File: config.mk
export PLATFORM = asap7
export DESIGN_NAME = arbiter_out_fifo
export DESIGN_NICKNAME = d
export VERILOG_FILES = /design/src/rtl/arbiter_out_fifo_pkg.sv /design/src/rtl/arbiter_onehot_enc.sv /design/src/rtl/arbiter_out_fifo.sv
export SDC_FILE = /design/constraint.sdc
export NUM_CORES = 1
export LEC_CHECK = 0
export BUFFER_PORTS_ARGS = -buffer_cell BUFx2_ASAP7_75t_R
export CORE_MARGIN = 1.2
export CORE_UTILIZATION = 60
export CORNER = TC
export CTS_CLUSTER_DIAMETER = 50
export DETAILED_ROUTE_END_ITERATION = 6
export PLACE_DENSITY = 0.81
export SLEW_MARGIN = 10
export SYNTH_ARGS = -nofsm -noshare
export SYNTH_HDL_FRONTEND = slang
export SYNTH_SLANG_ARGS = --single-unit
export TNS_END_PERCENT = 5
File: constraint.sdc
# times in ps, capacitances in fF
create_clock -name clk -period 405 [get_ports clk]
set_clock_uncertainty 5 [all_clocks]
set_input_delay 0 -clock clk [delete_from_list [all_inputs] [get_ports clk]]
set_output_delay 0 -clock clk [all_outputs]
set_load 5 [all_outputs]
File: src/rtl/arbiter_out_fifo_pkg.sv
// Shared widths and constants for the arbiter output path, kept common with arbiter_mux
// so that word, grant and source-index widths cannot drift apart.
package arbiter_out_fifo_pkg;

    localparam int ARB_DATA_W  = 16;
    localparam int ARB_NUM_REQ = 5;
    localparam int ARB_SRC_W   = 3;
    localparam int FIFO_DEPTH  = 8;
    localparam int FIFO_AW     = 3;

    // Source index reported for a zero or multi-hot grant.
    localparam logic [ARB_SRC_W-1:0] SRC_BAD = '1;

endpackage

File: src/rtl/arbiter_onehot_enc.sv
// One-hot grant to source index encoder with a validity flag; purely combinational.
// Non-one-hot grants encode to all-ones so they can never alias a real requester.
module arbiter_onehot_enc #(
    parameter int NUM_REQ = 5,
    parameter int SRC_W   = 3
) (
    input  logic [NUM_REQ-1:0] grant,
    output logic [SRC_W-1:0]   src,
    output logic               onehot_ok
);

    logic [SRC_W-1:0] idx;

    always_comb begin
        idx = '0;
        for (int k = 0; k < NUM_REQ; k++) begin
            if (grant[k]) begin
                idx = SRC_W'(k);
            end
        end
    end

    // Exactly one bit set: non-zero and clearing the lowest set bit leaves nothing.
    assign onehot_ok = (grant != '0) && ((grant & (grant - NUM_REQ'(1))) == '0);
    assign src       = onehot_ok ? idx : '1;

endmodule

File: src/rtl/arbiter_out_fifo.sv
// Output buffer behind arbiter_mux: stores word + encoded source, first-word-fall-through, 1-cycle latency.
// valid/ready out; when full a word is accepted only if the head pops the same cycle, otherwise dropped (overflow).
module arbiter_out_fifo
    import arbiter_out_fifo_pkg::*;
#(
    parameter int DATA_W  = ARB_DATA_W,
    parameter int NUM_REQ = ARB_NUM_REQ,
    parameter int SRC_W   = ARB_SRC_W,
    parameter int DEPTH   = FIFO_DEPTH,
    parameter int AW      = FIFO_AW
) (
    input  logic               clk,
    input  logic               reset,
    input  logic               in_valid,
    input  logic [DATA_W-1:0]  in_data,
    input  logic [NUM_REQ-1:0] in_grant,
    output logic               out_valid,
    input  logic               out_ready,
    output logic [DATA_W-1:0]  out_data,
    output logic [SRC_W-1:0]   out_src,
    output logic [AW:0]        level,
    output logic               full,
    output logic               empty,
    output logic               overflow,
    output logic               grant_err
);

    localparam int EW = DATA_W + SRC_W;

    logic [EW-1:0]    mem [DEPTH];
    logic [AW-1:0]    wr_ptr;
    logic [AW-1:0]    rd_ptr;
    logic [AW:0]      level_nxt;
    logic [SRC_W-1:0] enc_src;
    logic             onehot_ok;
    logic             push;
    logic             pop;

    arbiter_onehot_enc #(
        .NUM_REQ (NUM_REQ),
        .SRC_W   (SRC_W)
    ) u_enc (
        .grant     (in_grant),
        .src       (enc_src),
        .onehot_ok (onehot_ok)
    );

    assign out_valid = !empty;
    assign pop       = out_valid && out_ready;
    assign push      = in_valid && (!full || pop);

    always_comb begin
        level_nxt = level;
        case ({push, pop})
            2'b10:   level_nxt = level + (AW+1)'(1);
            2'b01:   level_nxt = level - (AW+1)'(1);
            default: level_nxt = level;
        endcase
    end

    always_ff @(posedge clk or negedge reset) begin
        if (!reset) begin
            wr_ptr    <= '0;
            rd_ptr    <= '0;
            level     <= '0;
            full      <= 1'b0;
            empty     <= 1'b1;
            overflow  <= 1'b0;
            grant_err <= 1'b0;
        end else begin
            if (push) begin
                wr_ptr <= wr_ptr + AW'(1);
            end
            if (pop) begin
                rd_ptr <= rd_ptr + AW'(1);
            end
            level <= level_nxt;
            full  <= (level_nxt == (AW+1)'(DEPTH));
            empty <= (level_nxt == '0);
            if (in_valid && full && !pop) begin
                overflow <= 1'b1;
            end
            if (in_valid && !onehot_ok) begin
                grant_err <= 1'b1;
            end
        end
    end

    // Storage is deliberately not reset; the head is masked while empty instead.
    always_ff @(posedge clk) begin
        if (push) begin
            mem[wr_ptr] <= {in_data, enc_src};
        end
    end

    assign out_data = empty ? '0 : mem[rd_ptr][EW-1:SRC_W];
    assign out_src  = empty ? '0 : mem[rd_ptr][SRC_W-1:0];

endmodule

File: asap7_excerpts/config.mk
# Some lines of asap7/config.mk
# The design's config.mk overrides what is set with ?=.
export DONT_USE_CELLS          = *x1p*_ASAP7* *xp*_ASAP7*
export DONT_USE_CELLS          += SDF* ICG*
export IO_PLACER_H             ?= M4
export IO_PLACER_V             ?= M5
export PLACE_DENSITY ?= 0.60
export MIN_ROUTING_LAYER       ?= M2
export MIN_CLK_ROUTING_LAYER   ?= M4
export MAX_ROUTING_LAYER       ?= M7
File: asap7_excerpts/tech.lef
# Some lines of asap7/lef/asap7_tech_1x_201209.lef
LAYER M1
  TYPE ROUTING ;
  DIRECTION VERTICAL ;
  PITCH 0.036 ;
  WIDTH 0.018 ;
END M1
LAYER M2
  TYPE ROUTING ;
  DIRECTION HORIZONTAL ;
  WIDTH 0.018 ;
  PITCH 0.045 0.036 ;
END M2
LAYER M3
  TYPE ROUTING ;
  DIRECTION VERTICAL ;
  PITCH 0.036 ;
  WIDTH 0.018 ;
END M3
LAYER M4
  TYPE ROUTING ;
  DIRECTION HORIZONTAL ;
  PITCH 0.048 ;
  WIDTH 0.024 ;
END M4
LAYER M5
  TYPE ROUTING ;
  DIRECTION VERTICAL ;
  PITCH 0.048 ;
  WIDTH 0.024 ;
END M5
LAYER M6
  TYPE ROUTING ;
  DIRECTION HORIZONTAL ;
  PITCH 0.064 ;
  WIDTH 0.032 ;
END M6
LAYER M7
  TYPE ROUTING ;
  DIRECTION VERTICAL ;
  PITCH 0.064 ;
  WIDTH 0.032 ;
  TYPE ROUTING ;
  DIRECTION VERTICAL ;
END M7
# Some lines of asap7/lef/asap7sc7p5t_28_R_1x_220121a.lef
SITE asap7sc7p5t
  CLASS CORE ;
  SIZE 0.054 BY 0.270 ;
END asap7sc7p5t
File: asap7_excerpts/setRC.tcl
# Some lines of asap7/setRC.tcl
# kohm/um and fF/um, for estimates until the routed wires are extracted.
set_layer_rc -layer M2 -resistance 4.62311E-02 -capacitance 1.84542E-01
set_layer_rc -layer M3 -resistance 3.63251E-02 -capacitance 1.53955E-01
set_layer_rc -layer M4 -resistance 2.03083E-02 -capacitance 1.89434E-01
set_layer_rc -layer M5 -resistance 1.93005E-02 -capacitance 1.71593E-01
set_layer_rc -layer M6 -resistance 1.18619E-02 -capacitance 1.76146E-01
set_layer_rc -layer M7 -resistance 1.25311E-02 -capacitance 1.47030E-01
set_wire_rc -signal -resistance 3.23151E-02 -capacitance 1.73323E-01
set_wire_rc -clock -resistance 5.13971E-02 -capacitance 1.44549E-01
File: asap7_excerpts/cells.lib
/* Excerpt of the cell library that the flow read, with its values unchanged. Cells: for some kinds
   of gate, the type with the most total area after synthesis. It also covers part of the worst
   setup path after layout. Delay tables are given for some arcs of that path. The other tables are
   samples, cut to their first index points. Units and nominal conditions, the same in each file,
   are given once. Other cells, attributes and tables are omitted. */
/* asap7/lib/NLDM/asap7sc7p5t_AO_RVT_TT_nldm_211120.lib.gz */
library (asap7sc7p5t_AO_RVT_TT_nldm_211120) {
  delay_model : table_lookup;
  capacitive_load_unit (1,ff);
  leakage_power_unit : "1pW";
  time_unit : "1ps";
  voltage_unit : "1V";
  nom_temperature : 25;
  nom_voltage : 0.7;
  operating_conditions (PVT_0P7V_25C) {
    process : 1;
    temperature : 25;
    voltage : 0.7;
  }
  power_lut_template (power_template_7x7_x1) {
    variable_1 : input_transition_time;
    variable_2 : total_output_net_capacitance;
  }
  cell (AO21x1_ASAP7_75t_R) {
    area : 0.08748;
    leakage_power () {
      value : 121.333;
    }
    pin (Y) {
      direction : output;
      function : "(A1 * A2) + (B)";
      max_capacitance : 46.08;
      internal_power () {
        related_pin : "B";
        when : "(!A1 * !A2)";
        rise_power (power_template_7x7_x1) {
          index_1 ("5, 10, 20");
          index_2 ("0.72, 1.44");
          values ( \
            "0.101072, 0.105126", \
            "0.096912, 0.100737", \
            "0.092836, 0.0960597" \
          );
        }
      }
    }
    pin (A1) {
      direction : input;
      capacitance : 0.556025;
      rise_capacitance : 0.556025;
      fall_capacitance : 0.547479;
    }
    pin (A2) {
      direction : input;
      capacitance : 0.57002;
      rise_capacitance : 0.57002;
      fall_capacitance : 0.56961;
    }
    pin (B) {
      direction : input;
      capacitance : 0.570737;
      rise_capacitance : 0.56451;
      fall_capacitance : 0.570737;
    }
  }
}
/* asap7/lib/NLDM/asap7sc7p5t_INVBUF_RVT_TT_nldm_220122.lib.gz */
library (asap7sc7p5t_INVBUF_RVT_TT_nldm_211120) {
  lu_table_template (delay_template_7x7_x1) {
    variable_1 : input_net_transition;
    variable_2 : total_output_net_capacitance;
  }
  cell (BUFx6f_ASAP7_75t_R) {
    area : 0.1458;
    pin (Y) {
      direction : output;
      function : "A";
      max_capacitance : 184.32;
      timing () {
        related_pin : "A";
        timing_sense : positive_unate;
        timing_type : combinational;
        cell_rise (delay_template_7x7_x1) {
          index_1 ("5, 10, 20, 40, 80, 160, 320");
          index_2 ("2.88, 5.76, 11.52, 23.04, 46.08, 92.16, 184.32");
          values ( \
            "14.6889, 17.1104, 21.3629, 29.3102, 44.8283, 75.684, 137.297", \
            "16.4199, 18.8364, 23.095, 31.0416, 46.5694, 77.4367, 139.047", \
            "19.7255, 22.1322, 26.3731, 34.3126, 49.7557, 80.5637, 142.182", \
            "24.7103, 27.1907, 31.4782, 39.4574, 54.9336, 85.8037, 147.427", \
            "31.5073, 34.1041, 38.4662, 46.4557, 61.9693, 92.7839, 154.335", \
            "40.4254, 43.3018, 47.886, 55.9021, 71.342, 102.21, 164.215", \
            "51.7087, 55.0676, 60.1395, 68.4044, 83.7605, 114.497, 176.085" \
          );
        }
      }
    }
    pin (A) {
      direction : input;
      capacitance : 1.20287;
      rise_capacitance : 1.20169;
      fall_capacitance : 1.20287;
    }
  }
}
/* asap7/lib/NLDM/asap7sc7p5t_SEQ_RVT_TT_nldm_220123.lib */
library (asap7sc7p5t_SEQ_RVT_TT_nldm_220123) {
  lu_table_template (delay_template_7x7) {
    variable_1 : input_net_transition;
    variable_2 : total_output_net_capacitance;
  }
  power_lut_template (passive_power_template_7x1) {
    variable_1 : input_transition_time;
  }
  cell (DFFASRHQNx1_ASAP7_75t_R) {
    area : 0.37908;
    pin (QN) {
      direction : output;
      function : "IQN";
      max_capacitance : 46.08;
      timing () {
        related_pin : "CLK";
        timing_sense : non_unate;
        timing_type : rising_edge;
        cell_rise (delay_template_7x7) {
          index_1 ("5, 10, 20, 40, 80, 160, 320");
          index_2 ("0.72, 1.44, 2.88, 5.76, 11.52, 23.04, 46.08");
          values ( \
            "51.286, 56.4726, 65.0016, 79.1087, 103.387, 149.391, 240.437", \
            "53.0107, 58.1956, 66.7304, 80.8384, 105.117, 151.12, 242.151", \
            "56.3661, 61.5683, 70.0939, 84.197, 108.496, 154.343, 245.679", \
            "61.9452, 67.1315, 75.668, 89.7751, 114.05, 160.054, 251.087", \
            "69.8395, 75.034, 83.5705, 97.6775, 121.97, 167.944, 259.157", \
            "80.5917, 85.7686, 94.3048, 108.414, 132.658, 178.637, 269.669", \
            "94.6007, 99.7828, 108.309, 122.414, 146.703, 192.672, 283.54" \
          );
        }
      }
    }
    pin (CLK) {
      direction : input;
      capacitance : 0.462899;
      rise_capacitance : 0.462899;
      fall_capacitance : 0.461096;
    }
    pin (D) {
      direction : input;
      capacitance : 0.561679;
      rise_capacitance : 0.561679;
      fall_capacitance : 0.558755;
    }
    pin (RESETN) {
      direction : input;
      capacitance : 0.73979;
      rise_capacitance : 0.73979;
      fall_capacitance : 0.737324;
    }
    pin (SETN) {
      direction : input;
      capacitance : 1.07945;
      rise_capacitance : 1.07724;
      fall_capacitance : 1.07945;
    }
    ff (IQN,IQNN) {
      clear : "!SETN";
      clocked_on : "CLK";
      next_state : "!D";
      preset : "!RESETN";
    }
  }
  cell (DFFHQNx1_ASAP7_75t_R) {
    area : 0.2916;
    leakage_power () {
      value : 229.737;
    }
    pin (QN) {
      direction : output;
      function : "IQN";
      max_capacitance : 46.08;
    }
    pin (CLK) {
      direction : input;
      capacitance : 0.474736;
      rise_capacitance : 0.474467;
      fall_capacitance : 0.474736;
      internal_power () {
        when : "(!D * !QN)";
        fall_power (passive_power_template_7x1) {
          index_1 ("5, 10");
          values ( \
            "0.573837, 0.570405" \
          );
        }
      }
    }
    pin (D) {
      direction : input;
      capacitance : 0.558822;
      rise_capacitance : 0.558822;
      fall_capacitance : 0.555706;
    }
    ff (IQN,IQNN) {
      clocked_on : "CLK";
      next_state : "!D";
    }
  }
}
/* asap7/lib/NLDM/asap7sc7p5t_SIMPLE_RVT_TT_nldm_211120.lib.gz */
library (asap7sc7p5t_SIMPLE_RVT_TT_nldm_211120) {
  lu_table_template (delay_template_7x7_x1) {
    variable_1 : input_net_transition;
    variable_2 : total_output_net_capacitance;
  }
  cell (NAND2x1_ASAP7_75t_R) {
    area : 0.08748;
    leakage_power () {
      value : 91.2355;
    }
    pin (Y) {
      direction : output;
      function : "(!A) + (!B)";
      max_capacitance : 46.08;
      timing () {
        related_pin : "B";
        timing_sense : negative_unate;
        timing_type : combinational;
        cell_fall (delay_template_7x7_x1) {
          index_1 ("5, 10, 20, 40, 80, 160, 320");
          index_2 ("0.72, 1.44, 2.88, 5.76, 11.52, 23.04, 46.08");
          values ( \
            "6.5223, 8.65977, 12.8212, 21.0656, 37.5115, 70.413, 136.198", \
            "8.14373, 10.2745, 14.4145, 22.6994, 39.1016, 72.107, 137.834", \
            "10.2158, 13.1088, 17.7457, 25.9856, 42.3784, 75.3163, 141.036", \
            "12.9037, 16.8992, 23.1671, 32.7547, 49.335, 82.1571, 147.899", \
            "15.9811, 21.3879, 30.0204, 43.0511, 62.8081, 95.4389, 161.352", \
            "19.2702, 26.6206, 38.4652, 56.308, 82.4591, 122.475, 188.335", \
            "21.6028, 31.7518, 47.6553, 72.2157, 108.6, 161.703, 241.635" \
          );
        }
      }
    }
    pin (A) {
      direction : input;
      capacitance : 0.990183;
      rise_capacitance : 0.990183;
      fall_capacitance : 0.953971;
    }
    pin (B) {
      direction : input;
      capacitance : 0.990331;
      rise_capacitance : 0.988843;
      fall_capacitance : 0.990331;
    }
  }
}
Cells and area after synthesis, for the excerpt's cell types
instances and area
  cell              count  area of all instances (µm²)
  DFFHQNx1          152    44.323
  AO21x1            133    11.635
  NAND2x1           114    9.973
  DFFASRHQNx1       14     5.307
  BUFx6f            2      0.292
  other types (26)  495    43.317
  total             910    114.847

Worst setup path after layout, arc by arc
Loads are pin plus wire capacitance. Wire resistance can move a delay away from a plain table lookup.

start of the path
  kind = reg-to-output
  launch clock arrival = 85.7 ps

arcs
  cell         pins       edge in and out  wire delay to the input (ps)  input transition (ps)  fanout  output load (fF)  cell delay (ps)  output arrival (ps)
  DFFASRHQNx1  CLK to QN  rise to rise     0.0                           15.5                   2       2.45              66.0             151.7
  BUFx6f       A to Y     rise to rise     0.1                           35.8                   79      69.96             57.8             209.6
  NAND2x1      B to Y     rise to fall     20.1                          134.5                  1       1.16              22.2             251.9
  OA211x2      B to Y     fall to fall     0.2                           30.8                   1       0.59              41.9             294.0
  OR3x1        C to Y     fall to fall     0.0                           14.7                   1       0.46              28.7             322.8
  OA211x2      B to Y     fall to fall     0.0                           13.6                   1       0.90              36.5             359.3
  BUFx2        A to Y     fall to fall     0.1                           13.8                   1       5.44              28.7             388.1

end of the path
  data arrival time = 389.0 ps
  required time = 400.0 ps
  setup slack = 11.0 ps

==> impl_results.md <==
- Register area share after synthesis: 43.2%
- Setup ws final: 11.0 ps
- CP endpoint kind: output port
- Setup crit start kind: flop
- Dpl ws: 89.5 ps
- Routability cong.: 0.536
- Sink Count: 166
- Via count: 8309
- Lkg Pwr: 112 nW
- CP Cell Sequence: BUFx6f -> NAND2x1 -> OA211x2 -> OR3x1 -> OA211x2 -> BUFx2
- Total global routing track utilization: 10.6%
- Residual DRC: 0
- Slew Viols, Final: 0
- DPL Wire Length: 1320 µm
- Slowest CP cell: DFFASRHQNx1
- Post-Layout Inst Area: 131 µm²
- Setup Fix Bufs, Post-CTS: 0
- H-tree Lvls: 4
- Worst hold-check path type: in2reg
- Clk root buf: BUFx4
- Hold Fails Final Rpt: 0
- Ys async rst share: 8.43%
- Final Instance Count excl. Fillers: 1160
- Critical path class: reg2out
- Data required time of the worst path: 400 ps
- # fillers: 952
- Cts bufs inserted: 17
- Max cap viols: 0
- Die height: 16.2 µm
- DR vias/cell: 7.16
- Synth Instances: 910
- FMAX: 2.54 GHz
- WHS: 1.92 ps
- CP max stage delay: 66 ps
- RSZ-0062 raised after global routing: false
- Core area: 186 µm²
- Initial DRC count: 152
- Clock-pin slew on the worst setup and hold paths: 16 ps
- Bufs on Longest Clock Path: 2
- Worst skew pair latency: 86 ps
- Minimum clock period: 394 ps
- Synthesis-stage register bit count: 166
- Post-Syn Area per Cell: 0.126 µm²
- CP most frequent cell: OA211x2
- Status: finished clean
- I/O Pins: 53
- Die width: 16.2 µm
- Tot Pwr: 2.93 mW
- Total die area: 264 µm²
- Ratio of cells with drive above 1 in the final layout: 40.5%
- Cell variety after synth: 31
- Cell area power density: 22300 nW/µm²
- Layout Nets: 1074
- Count of final setup violators: 0
- PortBufs: 52
- Most frequent cells in the layout: 157 x BUFx2, 152 x DFFHQNx1, 133 x AO21x1
- Routed wire length: 2290 µm
- CP Data Arrival Time: 389 ps
- Largest net degree at the start of global routing: 80
- WL/cell: 1.97 µm
- # diodes: 0
- Pre-antenna DRT Iters: 4
- Post-route ant nets: 0
- Mapped Area: 115 µm²
- Placed Area: 118 µm²
- Worst slew margin: 38.6%
- Peak supply drop: 0.00615 V
- Initial core utilization: 61.8%
- Total gr overflow: 0
- Main synth FF type: DFFHQNx1
- Vias in the first global route: 7440
- Global-route wire length before repair: 3640 µm
- Site Rows: 50
- Area delta synth->final: 14.5%
- CTS tree: done
- Tcrit/Tclk final: 97.3%
- Post-layout util: 70.7%
- Cells after DPL: 1026
- Commonest non-fill, non-tap cell in the layout: BUFx2
- Synthesis Warnings: 1
- Worst-path maximum fanout: 79
- Slew @ Worst Pin: 196 ps
- Setup TNS: 0 ps
-- logic make-up after synthesis --
| group | share of synthesized area (%) |
|---|---|
| other | 0.0381 |
| xor gates and xnor gates | 1.26 |
| AOI/OAI and AO/OA | 24.2 |
| adders and majority gates | 0.178 |
| DFF | 43.2 |
| and+or+nand+nor | 23.0 |
| buffers and inverters | 8.12 |
-- what timing repair did --
action	in CTS	in global routing
resized for setup	0	1
setup endpoints to repair	0	10
hold endpoints to repair	176	0
hold buffers	103	0
-- final cells by class --
class,count,area (µm²),area share (%)
clock buffers,27,5.26,4.00
well taps,100,2.92,2.22
inverters,94,4.14,3.15
repair buffers,169,12.8,9.70
flip-flops and latches,166,49.6,37.8
tie cells,14,0.612,0.466
multi-input cells,586,55.8,42.5
clock inverters,4,0.292,0.222
-- report_power, final --
group          internal, mW  switching (mW)
Combinational         0.729           0.707
Sequential            0.897           0.147
Clock                 0.269           0.178
Total                  1.89            1.03
-- registers in the layout (all words and copies together), names as in the netlist --
register / count
grant_err: 1
wr_ptr: 3
mem: 152
level: 4
overflow: 1
empty: 1
rd_ptr: 3
full: 1
-- Yosys cell counts (2+ instances only) --
cell / number / area, µm²
BUFx2: 53 / 3.86
AO21x1: 133 / 11.6
AOI211x1: 2 / 0.350
AND4x1: 2 / 0.204
OA211x2: 76 / 8.86
OR4x1: 10 / 1.02
OA21x2: 62 / 6.33
OR3x1: 32 / 2.80
NOR2x1: 52 / 4.55
BUFx3: 6 / 0.525
OAI21x1: 2 / 0.233
BUFx12f: 2 / 0.525
AND3x1: 8 / 0.700
AND4x2: 2 / 0.233
DFFASRHQNx1: 14 / 5.31
XNOR2x2: 9 / 1.44
INVx1: 93 / 4.07
AND2x2: 68 / 5.95
DFFHQNx1: 152 / 44.3
NAND2x1: 114 / 9.97
OR2x2: 7 / 0.612
BUFx6f: 2 / 0.292
-- critical path: cells and delay by family, from the launching register on --
kind | cells | cell delay (ps)
compound gates | 2 | 78
flops | 1 | 66
buf+inv | 2 | 86
simple gates | 2 | 51
-- per-layer routing --
layer / routed length, µm / share of wire (%) / up-vias / GRT usage [%]
M5: 46 / 2.0 / 0 / 2.20
M2: 894 / 39 / 4507 / 25.6
M3: 1100 / 48 / 480 / 20.7
M7: 0 / 0 / - / 0
M4: 248 / 11 / 52 / 3.11
M6: 0 / 0 / 0 / 0
M1: - / - / 3270 / -
-- worst paths after layout --
check	slack [ps]	end	startpoint	depth (start not counted)
max in group asynchronous	339	empty	reset	7
hold reg to reg	51	overflow	overflow	1
min in group asynchronous	8	overflow	reset	7
hold / removal	2	grant_err	in_valid	6
setup / recovery	11	out_data[11]	rd_ptr[0]	6
setup reg to reg	79	mem[4][2]	empty	6
No activity file was read; power rests on OpenSTA's default activity.
